`src/rtl/spi_slave_regif.sv`:
```
// spi_slave_regif: SPI mode-0 slave that turns 48-bit frames into register
// writes and reads.
//   frame = {rw, addr[14:0], data[31:0]}, MSB first; rw=1 write, rw=0 read.
// Ports:
//   clk_100m, rst_syn           system clock, async active-high reset
//   spi_sclk/spi_cs_n/spi_mosi  raw SPI pins (async to clk_100m)
//   spi_miso, spi_miso_oe       serial out and its tristate enable
//   addr                        {1'b0, header address}, held until next header
//   data_mosi, data_mosi_rdy    write data and its one-cycle valid strobe
//   rd_req, rd_data             one-cycle read request; data sampled a cycle later
//   frame_err_cnt               saturating count of aborted frames
module spi_slave_regif #(
  parameter int ADDR_BITS    = 15,
  parameter int DATA_BITS    = 32,
  parameter int ERR_CNT_BITS = 8
) (
  input  logic                    clk_100m,
  input  logic                    rst_syn,
  input  logic                    spi_sclk,
  input  logic                    spi_cs_n,
  input  logic                    spi_mosi,
  output logic                    spi_miso,
  output logic                    spi_miso_oe,
  output logic [ADDR_BITS:0]      addr,
  output logic [DATA_BITS-1:0]    data_mosi,
  output logic                    data_mosi_rdy,
  output logic                    rd_req,
  input  logic [DATA_BITS-1:0]    rd_data,
  output logic [ERR_CNT_BITS-1:0] frame_err_cnt
);

  localparam int HDR_BITS = ADDR_BITS + 1;
  localparam int FRM_BITS = HDR_BITS + DATA_BITS;
  localparam int CNT_W    = 6;

  localparam logic [2:0] IDLE    = 3'd0;
  localparam logic [2:0] HEADER  = 3'd1;
  localparam logic [2:0] RD_LOAD = 3'd2;
  localparam logic [2:0] WR_DATA = 3'd3;
  localparam logic [2:0] RD_DATA = 3'd4;
  localparam logic [2:0] DONE    = 3'd5;

  // [0],[1] synchroniser, [2] history for edge detection
  logic [2:0] sclk_sr, cs_sr, mosi_sr;

  always_ff @(posedge clk_100m or posedge rst_syn) begin
    if (rst_syn) begin
      sclk_sr <= 3'b000;
      cs_sr   <= 3'b111;
      mosi_sr <= 3'b000;
    end else begin
      sclk_sr <= {sclk_sr[1:0], spi_sclk};
      cs_sr   <= {cs_sr[1:0], spi_cs_n};
      mosi_sr <= {mosi_sr[1:0], spi_mosi};
    end
  end

  logic sclk_rise, sclk_fall, cs_rise, cs_fall, mosi_s;
  assign sclk_rise = sclk_sr[1] & ~sclk_sr[2];
  assign sclk_fall = ~sclk_sr[1] & sclk_sr[2];
  assign cs_rise   = cs_sr[1] & ~cs_sr[2];
  assign cs_fall   = ~cs_sr[1] & cs_sr[2];
  // mosi history bit lines up with the sclk sample just before the rise was
  // seen, i.e. the data level at the moment of the rising edge.
  assign mosi_s    = mosi_sr[2];

  assign spi_miso_oe = ~cs_sr[1];

  logic [2:0]           state;
  logic [CNT_W-1:0]     bit_cnt;
  logic [DATA_BITS-1:0] shreg, tx;
  logic [DATA_BITS-1:0] shreg_nxt;
  assign shreg_nxt = {shreg[DATA_BITS-2:0], mosi_s};

  always_ff @(posedge clk_100m or posedge rst_syn) begin
    if (rst_syn) begin
      state         <= IDLE;
      bit_cnt       <= '0;
      shreg         <= '0;
      tx            <= '0;
      spi_miso      <= 1'b0;
      addr          <= '0;
      data_mosi     <= '0;
      data_mosi_rdy <= 1'b0;
      rd_req        <= 1'b0;
      frame_err_cnt <= '0;
    end else begin
      data_mosi_rdy <= 1'b0;
      rd_req        <= 1'b0;
      if (cs_rise && state != IDLE) begin
        // release before the frame finished counts as an abort; DONE is the
        // normal end
        state    <= IDLE;
        spi_miso <= 1'b0;
        if (state != DONE && frame_err_cnt != '1)
          frame_err_cnt <= frame_err_cnt + 1'b1;
      end else begin
        case (state)
          IDLE: begin
            spi_miso <= 1'b0;
            if (cs_fall) begin
              state   <= HEADER;
              bit_cnt <= '0;
              shreg   <= '0;
            end
          end
          HEADER: if (sclk_rise) begin
            shreg   <= shreg_nxt;
            bit_cnt <= bit_cnt + 1'b1;
            if (bit_cnt == CNT_W'(HDR_BITS - 1)) begin
              addr <= {1'b0, shreg[ADDR_BITS-2:0], mosi_s};
              // rw bit was shifted in first, now one below the top of the header
              if (shreg[ADDR_BITS-1]) state <= WR_DATA;
              else begin
                rd_req <= 1'b1;
                state  <= RD_LOAD;
              end
            end
          end
          RD_LOAD: begin
            if (sclk_rise) bit_cnt <= bit_cnt + 1'b1;
            // rd_req is high our first cycle here; rd_data is valid the next
            if (!rd_req) begin
              tx    <= rd_data;
              state <= RD_DATA;
            end
          end
          WR_DATA: if (sclk_rise) begin
            shreg   <= shreg_nxt;
            bit_cnt <= bit_cnt + 1'b1;
            if (bit_cnt == CNT_W'(FRM_BITS - 1)) begin
              data_mosi     <= shreg_nxt;
              data_mosi_rdy <= 1'b1;
              state         <= DONE;
            end
          end
          RD_DATA: begin
            if (sclk_fall) begin
              spi_miso <= tx[DATA_BITS-1];
              tx       <= {tx[DATA_BITS-2:0], 1'b0};
            end
            if (sclk_rise) begin
              bit_cnt <= bit_cnt + 1'b1;
              if (bit_cnt == CNT_W'(FRM_BITS - 1)) begin
                spi_miso <= 1'b0;
                state    <= DONE;
              end
            end
          end
          DONE:    spi_miso <= 1'b0;
          default: state <= IDLE;
        endcase
      end
    end
  end

endmodule

```
`config.mk`:
```
export PLATFORM = asap7
export DESIGN_NAME = spi_slave_regif
export DESIGN_NICKNAME = d
export VERILOG_FILES = /design/src/rtl/spi_slave_regif.sv
export SDC_FILE = /design/constraint.sdc
export NUM_CORES = 1
export LEC_CHECK = 0
export BUFFER_PORTS_ARGS = -buffer_cell BUFx2_ASAP7_75t_R
export CAP_MARGIN = 0
export CORE_ASPECT_RATIO = 1.25
export CORE_UTILIZATION = 25
export CORNER = TC
export CTS_BUF_LIST = BUFx2_ASAP7_75t_R BUFx4_ASAP7_75t_R BUFx8_ASAP7_75t_R
export CTS_CLUSTER_DIAMETER = 25
export CTS_CLUSTER_SIZE = 20
export DETAILED_ROUTE_END_ITERATION = 8
export SLEW_MARGIN = 5
export SYNTH_ARGS = -nofsm -noshare
export SYNTH_HDL_FRONTEND = slang
export SYNTH_SLANG_ARGS = --single-unit
```
`constraint.sdc`:
```
# times in ps, capacitances in fF
create_clock -name clk_100m -period 654 [get_ports clk_100m]
set_clock_uncertainty 20 [all_clocks]
set_input_delay 32.7 -clock clk_100m [delete_from_list [all_inputs] [get_ports clk_100m]]
set_output_delay 32.7 -clock clk_100m [all_outputs]
set_load 2 [all_outputs]
```
==> impl_metrics.yaml, run 1 <==
place:
  gp_congestion: 0.509
  hpwl_mm: 1.29
  port_buffers: 95
  preCtsSetupSlack_ps: 201
clock_tree:
  cts_made_buffers: 17
  htreeDepth: 4
  cts_hold_buffers: 46
  cts_resized: 0
  cts_tree: "built"
  cts.clk_slew.worst_paths_ps: 19
  cts_root_buf: "BUFx8"
  cts_num_sinks: 139
  clock_path_buffers: 2
  postCtsSetupBuffers: 0
  clock_latency_ps: 67
synth:
  synth_commonest_cells: "DFFASRHQNx1 (139), INVx1 (91), NAND2x1 (68)"
  syn_avg_cell_area_sq_um: 0.155
  synth_cells: 613
  synth.area.top_cells: "DFFASRHQNx1 (56%), NAND2x1 (6.3%), AOI21x1 (6.1%), OA211x2 (4.7%), INVx1 (4.2%)"
  ys_seq_area_frac: 0.555
  ys.flop_type: "DFFASRHQNx1"
  netlist_area_sq_um: 94.9
  ys_ff_latch: 139
  async_reset_ff_frac: 1.00
  ys_types: 31
  yosys_warnings: 1
  synth_top_cell_by_area: "DFFASRHQNx1"
  synth_top_area_frac: 0.555
  yosysMostFrequentCell: "DFFASRHQNx1"
setup_path:
  cp.required_ps: 692
  r2r_start: "state[2]"
  worstPathArrival_ps: 493
  reg2reg_slack_ps: 199
  r2r_end: "shreg[29]"
  start_kind: "flip-flop"
  crit_fanout: 31
  cp-end-kind: "flip-flop"
  worst-r2r-cell-count: 5
  path_class: "reg -> reg"
finish:
  diodes: 0
  nets: 918
  drive_gt1_frac: 0.315
  fillers: 1742
  area_growth_syn_to_layout_pct: 25.3
floorplan:
  initial_core_util: 0.253
  die_w_um: 19.4
  pin_count: 97
  die_h_um: 23.8
  die_area_sq_um: 462
  core_sq_um: 376
  rows: 80
global_route:
  grt_pass1_wl_mm: 3.10
  globalRouteTotalUtil: 0.0526
  first_global_vias: 6005
  grt_remaining_overflow: 0
  grt_max_degree: 74
sta:
  fin_setup_tns_ps: 0
  maxSlewHeadroom: 0.168
  fmax_mhz: 2200
  drv_slew: 0
  tightest_slew_ps: 266
  period_minus_slack_ps: 455
  rsz0062_at_grt: "false"
  fin_ws_ps: 199
  hold_viol_final: 6
  finalSetupViolCount: 0
  fin_crit_sh: 0.696
  holdWs_ps: -3.92
routing:
  dr.first_iter.drc_count: 185
  viasPerCell: 6.13
  first_pass_iters: 4
  num_vias: 6465
  drcViolationCount: 0
  wl_per_cell_um: 1.82
  wl_mm: 1.92
  ant_nets: 0
pwr:
  seq_power_share: 0.393
  internal_power_mw: 0.428
  p_clk_frac: 0.311
  vdd_drop_max_mv: 2.13
  p_leak_nw: 84.7
  total_power_mw: 0.709
  pwr-share-comb: 0.295
  power.density_mw_per_mm2: 5970
  p_switching_mw: 0.281
  p_sw_frac: 0.396
job:
  drv_cap: 0
min_path:
  min-delay-path-class: "in -> async"
status:
  outcome: "complete, but fails checks"
  violations: "hold timing"
-- cell usage in the layout (no fill, tap or decap), types with 2 or more instances in the layout --
master,synthesis,layout
AND2x2,20,20
AND3x1,26,26
AND4x1,2,2
AO21x1,26,26
AOI21x1,50,50
AOI22x1,2,2
BUFx2,29,142
BUFx3,4,4
BUFx8,0,17
CKINVDCx5p33,0,2
DFFASRHQNx1,139,139
INVx1,91,90
INVx4,0,3
INVx6,0,5
INVx8,0,2
NAND2x1,68,68
NOR2x1,6,6
NOR3x1,3,3
OA211x2,38,38
OA21x2,35,35
OAI21x1,23,23
OR2x2,3,3
OR3x1,23,23
OR4x1,7,7
OR5x1,3,3
TIEHIx1,1,139
XNOR2x2,4,4
-- per-stage QoR --
stage / hold WS [ps] / instance area (sq um) / std cells / utilization
finish: -3.92 / 119 / 1054 / 0.316
global route: 0.399 / 119 / 1054 / 0.316
CTS: 1.12 / 119 / 1054 / 0.316
detailed placement: 18.2 / 110 / 976 / 0.293
global placement: 18.3 / 110 / 976 / 0.293
floorplan: 2.32 / 101 / 751 / -
-- worst max path at each step --
stage / from / to / slack, ps / depth (start not counted)
CTS: state[2] / shreg[19] / 202 / 5
finish: state[2] / shreg[29] / 199 / 5
global placement: state[2] / shreg[30] / 205 / 5
global route: state[2] / shreg[29] / 187 / 5
floorplan: rst_syn / cs_sr[0] / 69 / 1
detailed placement: state[2] / shreg[17] / 201 / 5
-- metal layers --
layer / share of wire / global-route usage / wire length (um) / vias up
M6: 0 / 0 / 0 / 0
M1: - / - / - / 2422
M7: 0 / 0 / 0 / -
M4: 0.080 / 0.0219 / 153 / 63
M3: 0.49 / 0.102 / 937 / 327
M2: 0.40 / 0.117 / 767 / 3653
M5: 0.033 / 0.0187 / 64 / 0
-- kinds of logic (layout without fill, tap and decap cells) --
kind of cell           Yosys count  after routing  share of synthesized area
AO/OA/AOI/OAI                  178            178                      0.208
AND/OR/NAND/NOR                162            162                      0.155
flip-flops                     139            139                      0.555
buffers and inverters          128            271                     0.0744
XOR/XNOR                         4              4                    0.00676
other                            2            140                   0.000922
-- power groups by stage --
stage	clock network, mW	registers [mW]	logic, mW
after global placement	0	0.283	0.205
after floorplan	0	0.274	0.190
final	0.221	0.279	0.210
after global routing	0.235	0.282	0.224
after CTS	0.227	0.279	0.212
after detailed placement	0	0.283	0.207
-- area by class of cell --
class                   count  area, sq um  area share
clock buffers              18         3.05      0.0256
clock inverters            14         2.22      0.0187
inverters                  92         4.08      0.0344
multi-input cells         344         35.0       0.295
flip-flops and latches    139         52.7       0.443
well taps                 160         4.67      0.0393
tie cells                 140         6.12      0.0515
repair buffers            147         11.0      0.0924
-- worst max-delay path: stages, from the launching register on --
cell,delay (ps)
DFFASRHQNx1,108
NAND3x1,96
OR3x1,50
AO21x1,111
OR3x1,44
OAI21x1,12
-- flip-flops by register name, summed over array words and instances (netlist names) --
register / flops
addr: 15
bit_cnt: 6
frame_err_cnt: 8
mosi_sr: 3
shreg: 31
state: 3
data_mosi_rdy: 1
rd_req: 1
sclk_sr: 3
spi_miso: 1
cs_sr: 3
data_mosi: 32
tx: 32
No activity file was read; power rests on OpenSTA's default activity.
==> run 2, diff against run 1 <==
--- a/config.mk
+++ b/config.mk
@@ -5,6 +5,7 @@
 export SDC_FILE = /design/constraint.sdc
 export NUM_CORES = 1
 export LEC_CHECK = 0
+export ABC_AREA = 1
 export BUFFER_PORTS_ARGS = -buffer_cell BUFx2_ASAP7_75t_R
 export CAP_MARGIN = 0
 export CORE_ASPECT_RATIO = 1.25
==> constraint.sdc (replaced) <==
# times in ps, capacitances in fF
create_clock -name clk_100m -period 390 [get_ports clk_100m]
set_clock_uncertainty 20 [all_clocks]
set_input_delay 19.5 -clock clk_100m [delete_from_list [all_inputs] [get_ports clk_100m]]
set_output_delay 19.5 -clock clk_100m [all_outputs]
set_load 2 [all_outputs]
==> impl_metrics.yaml, run 2 <==
clock_tree:
  clock_latency_ps: 67
  htreeDepth: 4
  cts_num_sinks: 139
  cts_root_buf: "BUFx8"
  cts_tree: "built"
  cts_made_buffers: 17
  cts.clk_slew.worst_paths_ps: 17
  clock_path_buffers: 2
  postCtsSetupBuffers: 0
place:
  dpl_cell_area_sq_um: 118
  preCtsSetupSlack_ps: 52.1
  placed_cells: 1082
  port_buffers: 95
  gp_congestion: 0.516
  hpwl_mm: 1.32
routing:
  wl_per_cell_um: 1.61
  m4_length_um: 125
  wl_m2_um: 796
  num_vias: 6845
  drcViolationCount: 0
  first_pass_iters: 3
  ant_nets: 0
  viasPerCell: 5.71
  top_layer: "M5"
  wl_m3_um: 951
  dr.first_iter.drc_count: 115
  wl_mm: 1.93
status:
  outcome: "finished, final reports clean"
synth:
  synth_top_cell_by_area: "DFFASRHQNx1"
  synthAdderAreaFrac: 0.00129
  synthXorXnorAreaFrac: 0.00474
  synth_cells: 703
  ys_seq_area_frac: 0.519
  synth_commonest_cells: "NOR2x1 (200), DFFASRHQNx1 (139), AO21x1 (117)"
  synth.area.top_cells: "DFFASRHQNx1 (52%), NOR2x1 (17%), AO21x1 (10%), INVx1 (3.3%), AOI21x1 (3.0%)"
  syn_avg_cell_area_sq_um: 0.144
  synth_comb_area_leader: "simple AND/OR/NAND/NOR gates"
  netlist_area_sq_um: 101
  yosysMostFrequentCell: "NOR2x1"
  synthSimpleGateAreaFrac: 0.233
  async_reset_ff_frac: 1.00
  ys_types: 31
  ys.flop_type: "DFFASRHQNx1"
  yosys_warnings: 1
  ys_ff_latch: 139
  synth_top_area_frac: 0.519
  synth_compound_area_frac: 0.171
floorplan:
  core_sq_um: 403
  die_h_um: 24.5
  initial_core_util: 0.252
  die_w_um: 20.0
  rows: 83
  pin_count: 97
  die_area_sq_um: 491
sta:
  drv_slew: 0
  fin_ws_ps: 29.0
  maxSlewHeadroom: 0.478
  tightest_slew_ps: 167
  rsz0062_at_grt: "false"
  period_minus_slack_ps: 361
  fin_crit_sh: 0.926
  finalSetupViolCount: 0
  fmax_mhz: 2770
  hold_viol_final: 0
  fin_setup_tns_ps: 0
finish:
  area_growth_syn_to_layout_pct: 26.9
  final_cell_mix: "NOR2x1 (200), BUFx2 (179), DFFASRHQNx1 (139), TIEHIx1 (139), AO21x1 (117)"
  final_common_cell: "NOR2x1"
  postLayoutCellArea_sq_um: 129
  multi_input_area_sq_um: 41.5
  drive_gt1_frac: 0.276
  fillers: 1886
  nets: 1056
  regArea_sq_um: 52.7
  final_cells: 1198
  diodes: 0
  top_regs: "data_mosi (32), tx (32), shreg (31)"
job:
  drv_cap: 0
setup_path:
  worstPathArrival_ps: 399
  path_class: "reg -> reg"
  start_kind: "flip-flop"
  cp-end-kind: "flip-flop"
  cp.required_ps: 428
  crit_fanout: 64
pwr:
  power.density_mw_per_mm2: 10900
  p_leak_nw: 88.1
  vdd_drop_max_mv: 3.14
global_route:
  grt_pass1_wl_mm: 3.18
  grt_remaining_overflow: 0
  globalRouteTotalUtil: 0.0501
  grt_max_degree: 65
  first_global_vias: 6567
min_path:
  min-delay-path-class: "in -> reg"
## run 2: cell types whose count changed after synthesis, sizes merged, moves of 10 or more
cell / delta
NOR2: +198
AO21: +113
NAND2: -46
OA211: -37
OA21: -30
AOI21: -24
OR3: -22
AND3: -21
OAI21: -13
INV: -10
## run 2: what timing repair did
action,CTS,global route
hold buffers,81,3
endpoints found under the hold margin,91,3
resized for setup,0,0
## run 2: worst max-delay path, cell delays in order (launching register included)
cell and delay (ps):
DFFASRHQNx1 71, NOR2x1 30, INVx1 35, NOR2x2 28, NOR2x1 15, AND2x2 21, BUFx6f 35, NOR2x1 26
AO21x2 30
## run 2: report_power, final
part / leakage [nW] / total, mW / switching (mW) / internal [mW]
Clock: 5.78 / 0.354 / 0.185 / 0.169
Sequential: 21.0 / 0.487 / 0.0802 / 0.407
Combinational: 61.3 / 0.566 / 0.327 / 0.239
Total: 88.1 / 1.41 / 0.592 / 0.815
## run 2: cells by family after synthesis
kind of cell | Yosys count
and+or+nand+nor | 258
AOI/OAI and AO/OA | 181
DFF | 139
buffers and inverters | 119
xor gates and xnor gates | 3
other | 2
adders and majority gates | 1
## run 2: final cells by class
type | instances | share of cell area
clock inverter | 15 | 0.0143
inverter | 82 | 0.0290
timing repair buffer | 196 | 0.117
clock buffer | 17 | 0.0231
tie | 140 | 0.0476
tap | 166 | 0.0376
multi-input combinational | 443 | 0.323
sequential | 139 | 0.409
## run 2: through the flow
step	hold slack (ps)	utilization	power, mW
6_report	5.16	0.319	1.41
5_1_grt	0.730	0.319	1.47
4_1_cts	0.140	0.319	1.42
3_5_place_dp	4.96	0.292	1.05
3_3_place_gp	4.94	0.292	1.05
2_1_floorplan	-10.9	-	1.00
## run 2: path summary, 6_finish.rpt
kind	startpoint	endpoint	slack, ps	cells past startpoint
hold / removal	spi_cs_n	cs_sr[0]	5	5
min in group asynchronous	rst_syn	shreg[17]	6	5
setup / recovery	cs_sr[1]	tx[31]	29	8
setup reg to reg	cs_sr[1]	tx[31]	29	8
max in group asynchronous	rst_syn	frame_err_cnt[1]	245	6
hold reg to reg	sclk_sr[0]	sclk_sr[1]	26	1
## run 2: per-layer routing
metal,vias up,track usage
M7,-,0
M1,2700,-
M5,0,0.0184
M4,54,0.0186
M6,0,0
M2,3831,0.109
M3,260,0.0993
==> run 3, diff against run 2 <==
--- a/config.mk
+++ b/config.mk
@@ -9,6 +9,7 @@
 export BUFFER_PORTS_ARGS = -buffer_cell BUFx2_ASAP7_75t_R
 export CAP_MARGIN = 0
 export CORE_ASPECT_RATIO = 1.25
+export CORE_MARGIN = 2
 export CORE_UTILIZATION = 25
 export CORNER = TC
 export CTS_BUF_LIST = BUFx2_ASAP7_75t_R BUFx4_ASAP7_75t_R BUFx8_ASAP7_75t_R
==> constraint.sdc (replaced) <==
# times in ps, capacitances in fF
create_clock -name clk_100m -period 470 [get_ports clk_100m]
set_clock_uncertainty 20 [all_clocks]
set_input_delay 23.5 -clock clk_100m [delete_from_list [all_inputs] [get_ports clk_100m]]
set_output_delay 23.5 -clock clk_100m [all_outputs]
set_load 2 [all_outputs]
==> impl_metrics.yaml, run 3 (synthesized netlist as in run 2, its figures left out) <==
routing:
  wl_per_cell_um: 1.75
  wl_m3_um: 993
  drcViolationCount: 0
  viasPerCell: 5.76
  dr.first_iter.drc_count: 184
  m4_length_um: 215
  first_pass_iters: 3
  wl_m2_um: 821
  ant_nets: 0
  num_vias: 6842
  wl_mm: 2.08
place:
  port_buffers: 95
  gp_congestion: 0.539
  hpwl_mm: 1.45
  placed_cells: 1075
floorplan:
  die_area_sq_um: 584
  initial_core_util: 0.256
  rows: 82
  die_h_um: 26.5
  core_sq_um: 397
  die_w_um: 22.0
  pin_count: 97
sta:
  hold_viol_final: 0
  maxSlewHeadroom: 0.299
  drv_slew: 0
  period_minus_slack_ps: 390
  fmax_mhz: 2560
  fin_crit_sh: 0.830
  tightest_slew_ps: 224
  fin_setup_tns_ps: 0
  rsz0062_at_grt: "false"
  finalSetupViolCount: 0
finish:
  multi_input_area_sq_um: 41.5
  regArea_sq_um: 52.7
  diodes: 0
  final_util: 0.324
  top_regs: "data_mosi (32), tx (32), shreg (31)"
  drive_gt1_frac: 0.271
  final_cells: 1188
  final_cell_mix: "NOR2x1 (200), BUFx2 (176), DFFASRHQNx1 (139), TIEHIx1 (139), AO21x1 (117)"
  nets: 1048
  area_growth_syn_to_layout_pct: 26.8
  final_common_cell: "NOR2x1"
  fillers: 1861
pwr:
  vdd_drop_max_mv: 2.48
  power.density_mw_per_mm2: 9140
  p_leak_nw: 87.3
clock_tree:
  cts.clk_slew.worst_paths_ps: 19
  htreeDepth: 4
  clock_path_buffers: 2
  clock_latency_ps: 67
  cts_made_buffers: 17
  postCtsSetupBuffers: 0
  cts_tree: "built"
  cts_num_sinks: 139
  cts_resized: 0
  cts_hold_buffers: 80
  cts_root_buf: "BUFx8"
global_route:
  first_global_vias: 6534
  grt_max_degree: 79
  grt_pass1_wl_mm: 3.36
  grt_remaining_overflow: 0
  globalRouteTotalUtil: 0.0445
min_path:
  min-delay-path-class: "in -> reg"
job:
  drv_cap: 0
setup_path:
  start_kind: "flip-flop"
  worstPathArrival_ps: 416
  crit_fanout: 30
  cp.required_ps: 496
  reg2reg_slack_ps: 80
  cp-end-kind: "flip-flop"
  path_class: "reg -> reg"
status:
  outcome: "finished, final reports clean"
==> run 3: cell types whose count changed in the layout (fill, tap and decap cells not counted) <==
cell	change
BUFx10	-1
BUFx2	-3
BUFx3	-3
BUFx6f	-1
CKINVDCx5p33	+1
CKINVDCx6p67	+2
INVx3	-2
INVx5	-2
INVx8	+1
==> run 3: where the power goes <==
part	switching (mW)	internal [mW]	total (mW)
clock network	0.165	0.143	0.308
registers	0.0747	0.338	0.412
logic	0.264	0.192	0.455
==> run 3: layout make-up <==
type | count | area share
multi-input combinational | 443 | 0.323
timing repair buffer | 188 | 0.110
clock inverter | 15 | 0.0206
clock buffer | 17 | 0.0231
tap | 164 | 0.0372
tie | 140 | 0.0476
sequential | 139 | 0.410
inverter | 82 | 0.0290
==> run 3: worst paths after layout <==
kind	startpoint	end	cells past startpoint
worst max-delay path	state[1]	tx[2]	7
worst min-delay path	spi_cs_n	cs_sr[0]	5
worst max register to register	state[1]	tx[2]	7
worst min register to register	cs_sr[0]	cs_sr[1]	1
max in group asynchronous	rst_syn	addr[9]	6
min in group asynchronous	rst_syn	data_mosi[20]	5
==> run 3: routing by layer <==
layer | vias to the layer above | share of wire | global-route usage
M6 | 0 | 0 | 0
M5 | 0 | 0.026 | 0.0124
M2 | 3837 | 0.39 | 0.0952
M7 | - | 0 | 0
M4 | 51 | 0.10 | 0.0250
M1 | 2684 | - | -
M3 | 270 | 0.48 | 0.0857
==> run 3: critical path: stages (launching register included) <==
cell         delay, ps
DFFASRHQNx1         99
INVx1               53
AND4x1              48
NOR2x1              12
AND2x2              47
BUFx6f              43
NOR2x1              16
AO21x2              19
==> run 3: per-stage QoR <==
step	hold WS (ps)	total power, mW	area (sq um)	setup slack [ps]
after detailed placement	9.09	0.865	117	79.0
after CTS	0.739	1.19	129	80.8
final	6.88	1.18	129	80.0
after global placement	9.12	0.862	117	86.0
after floorplan	-6.88	0.832	108	159
after global routing	2.09	1.23	129	66.9
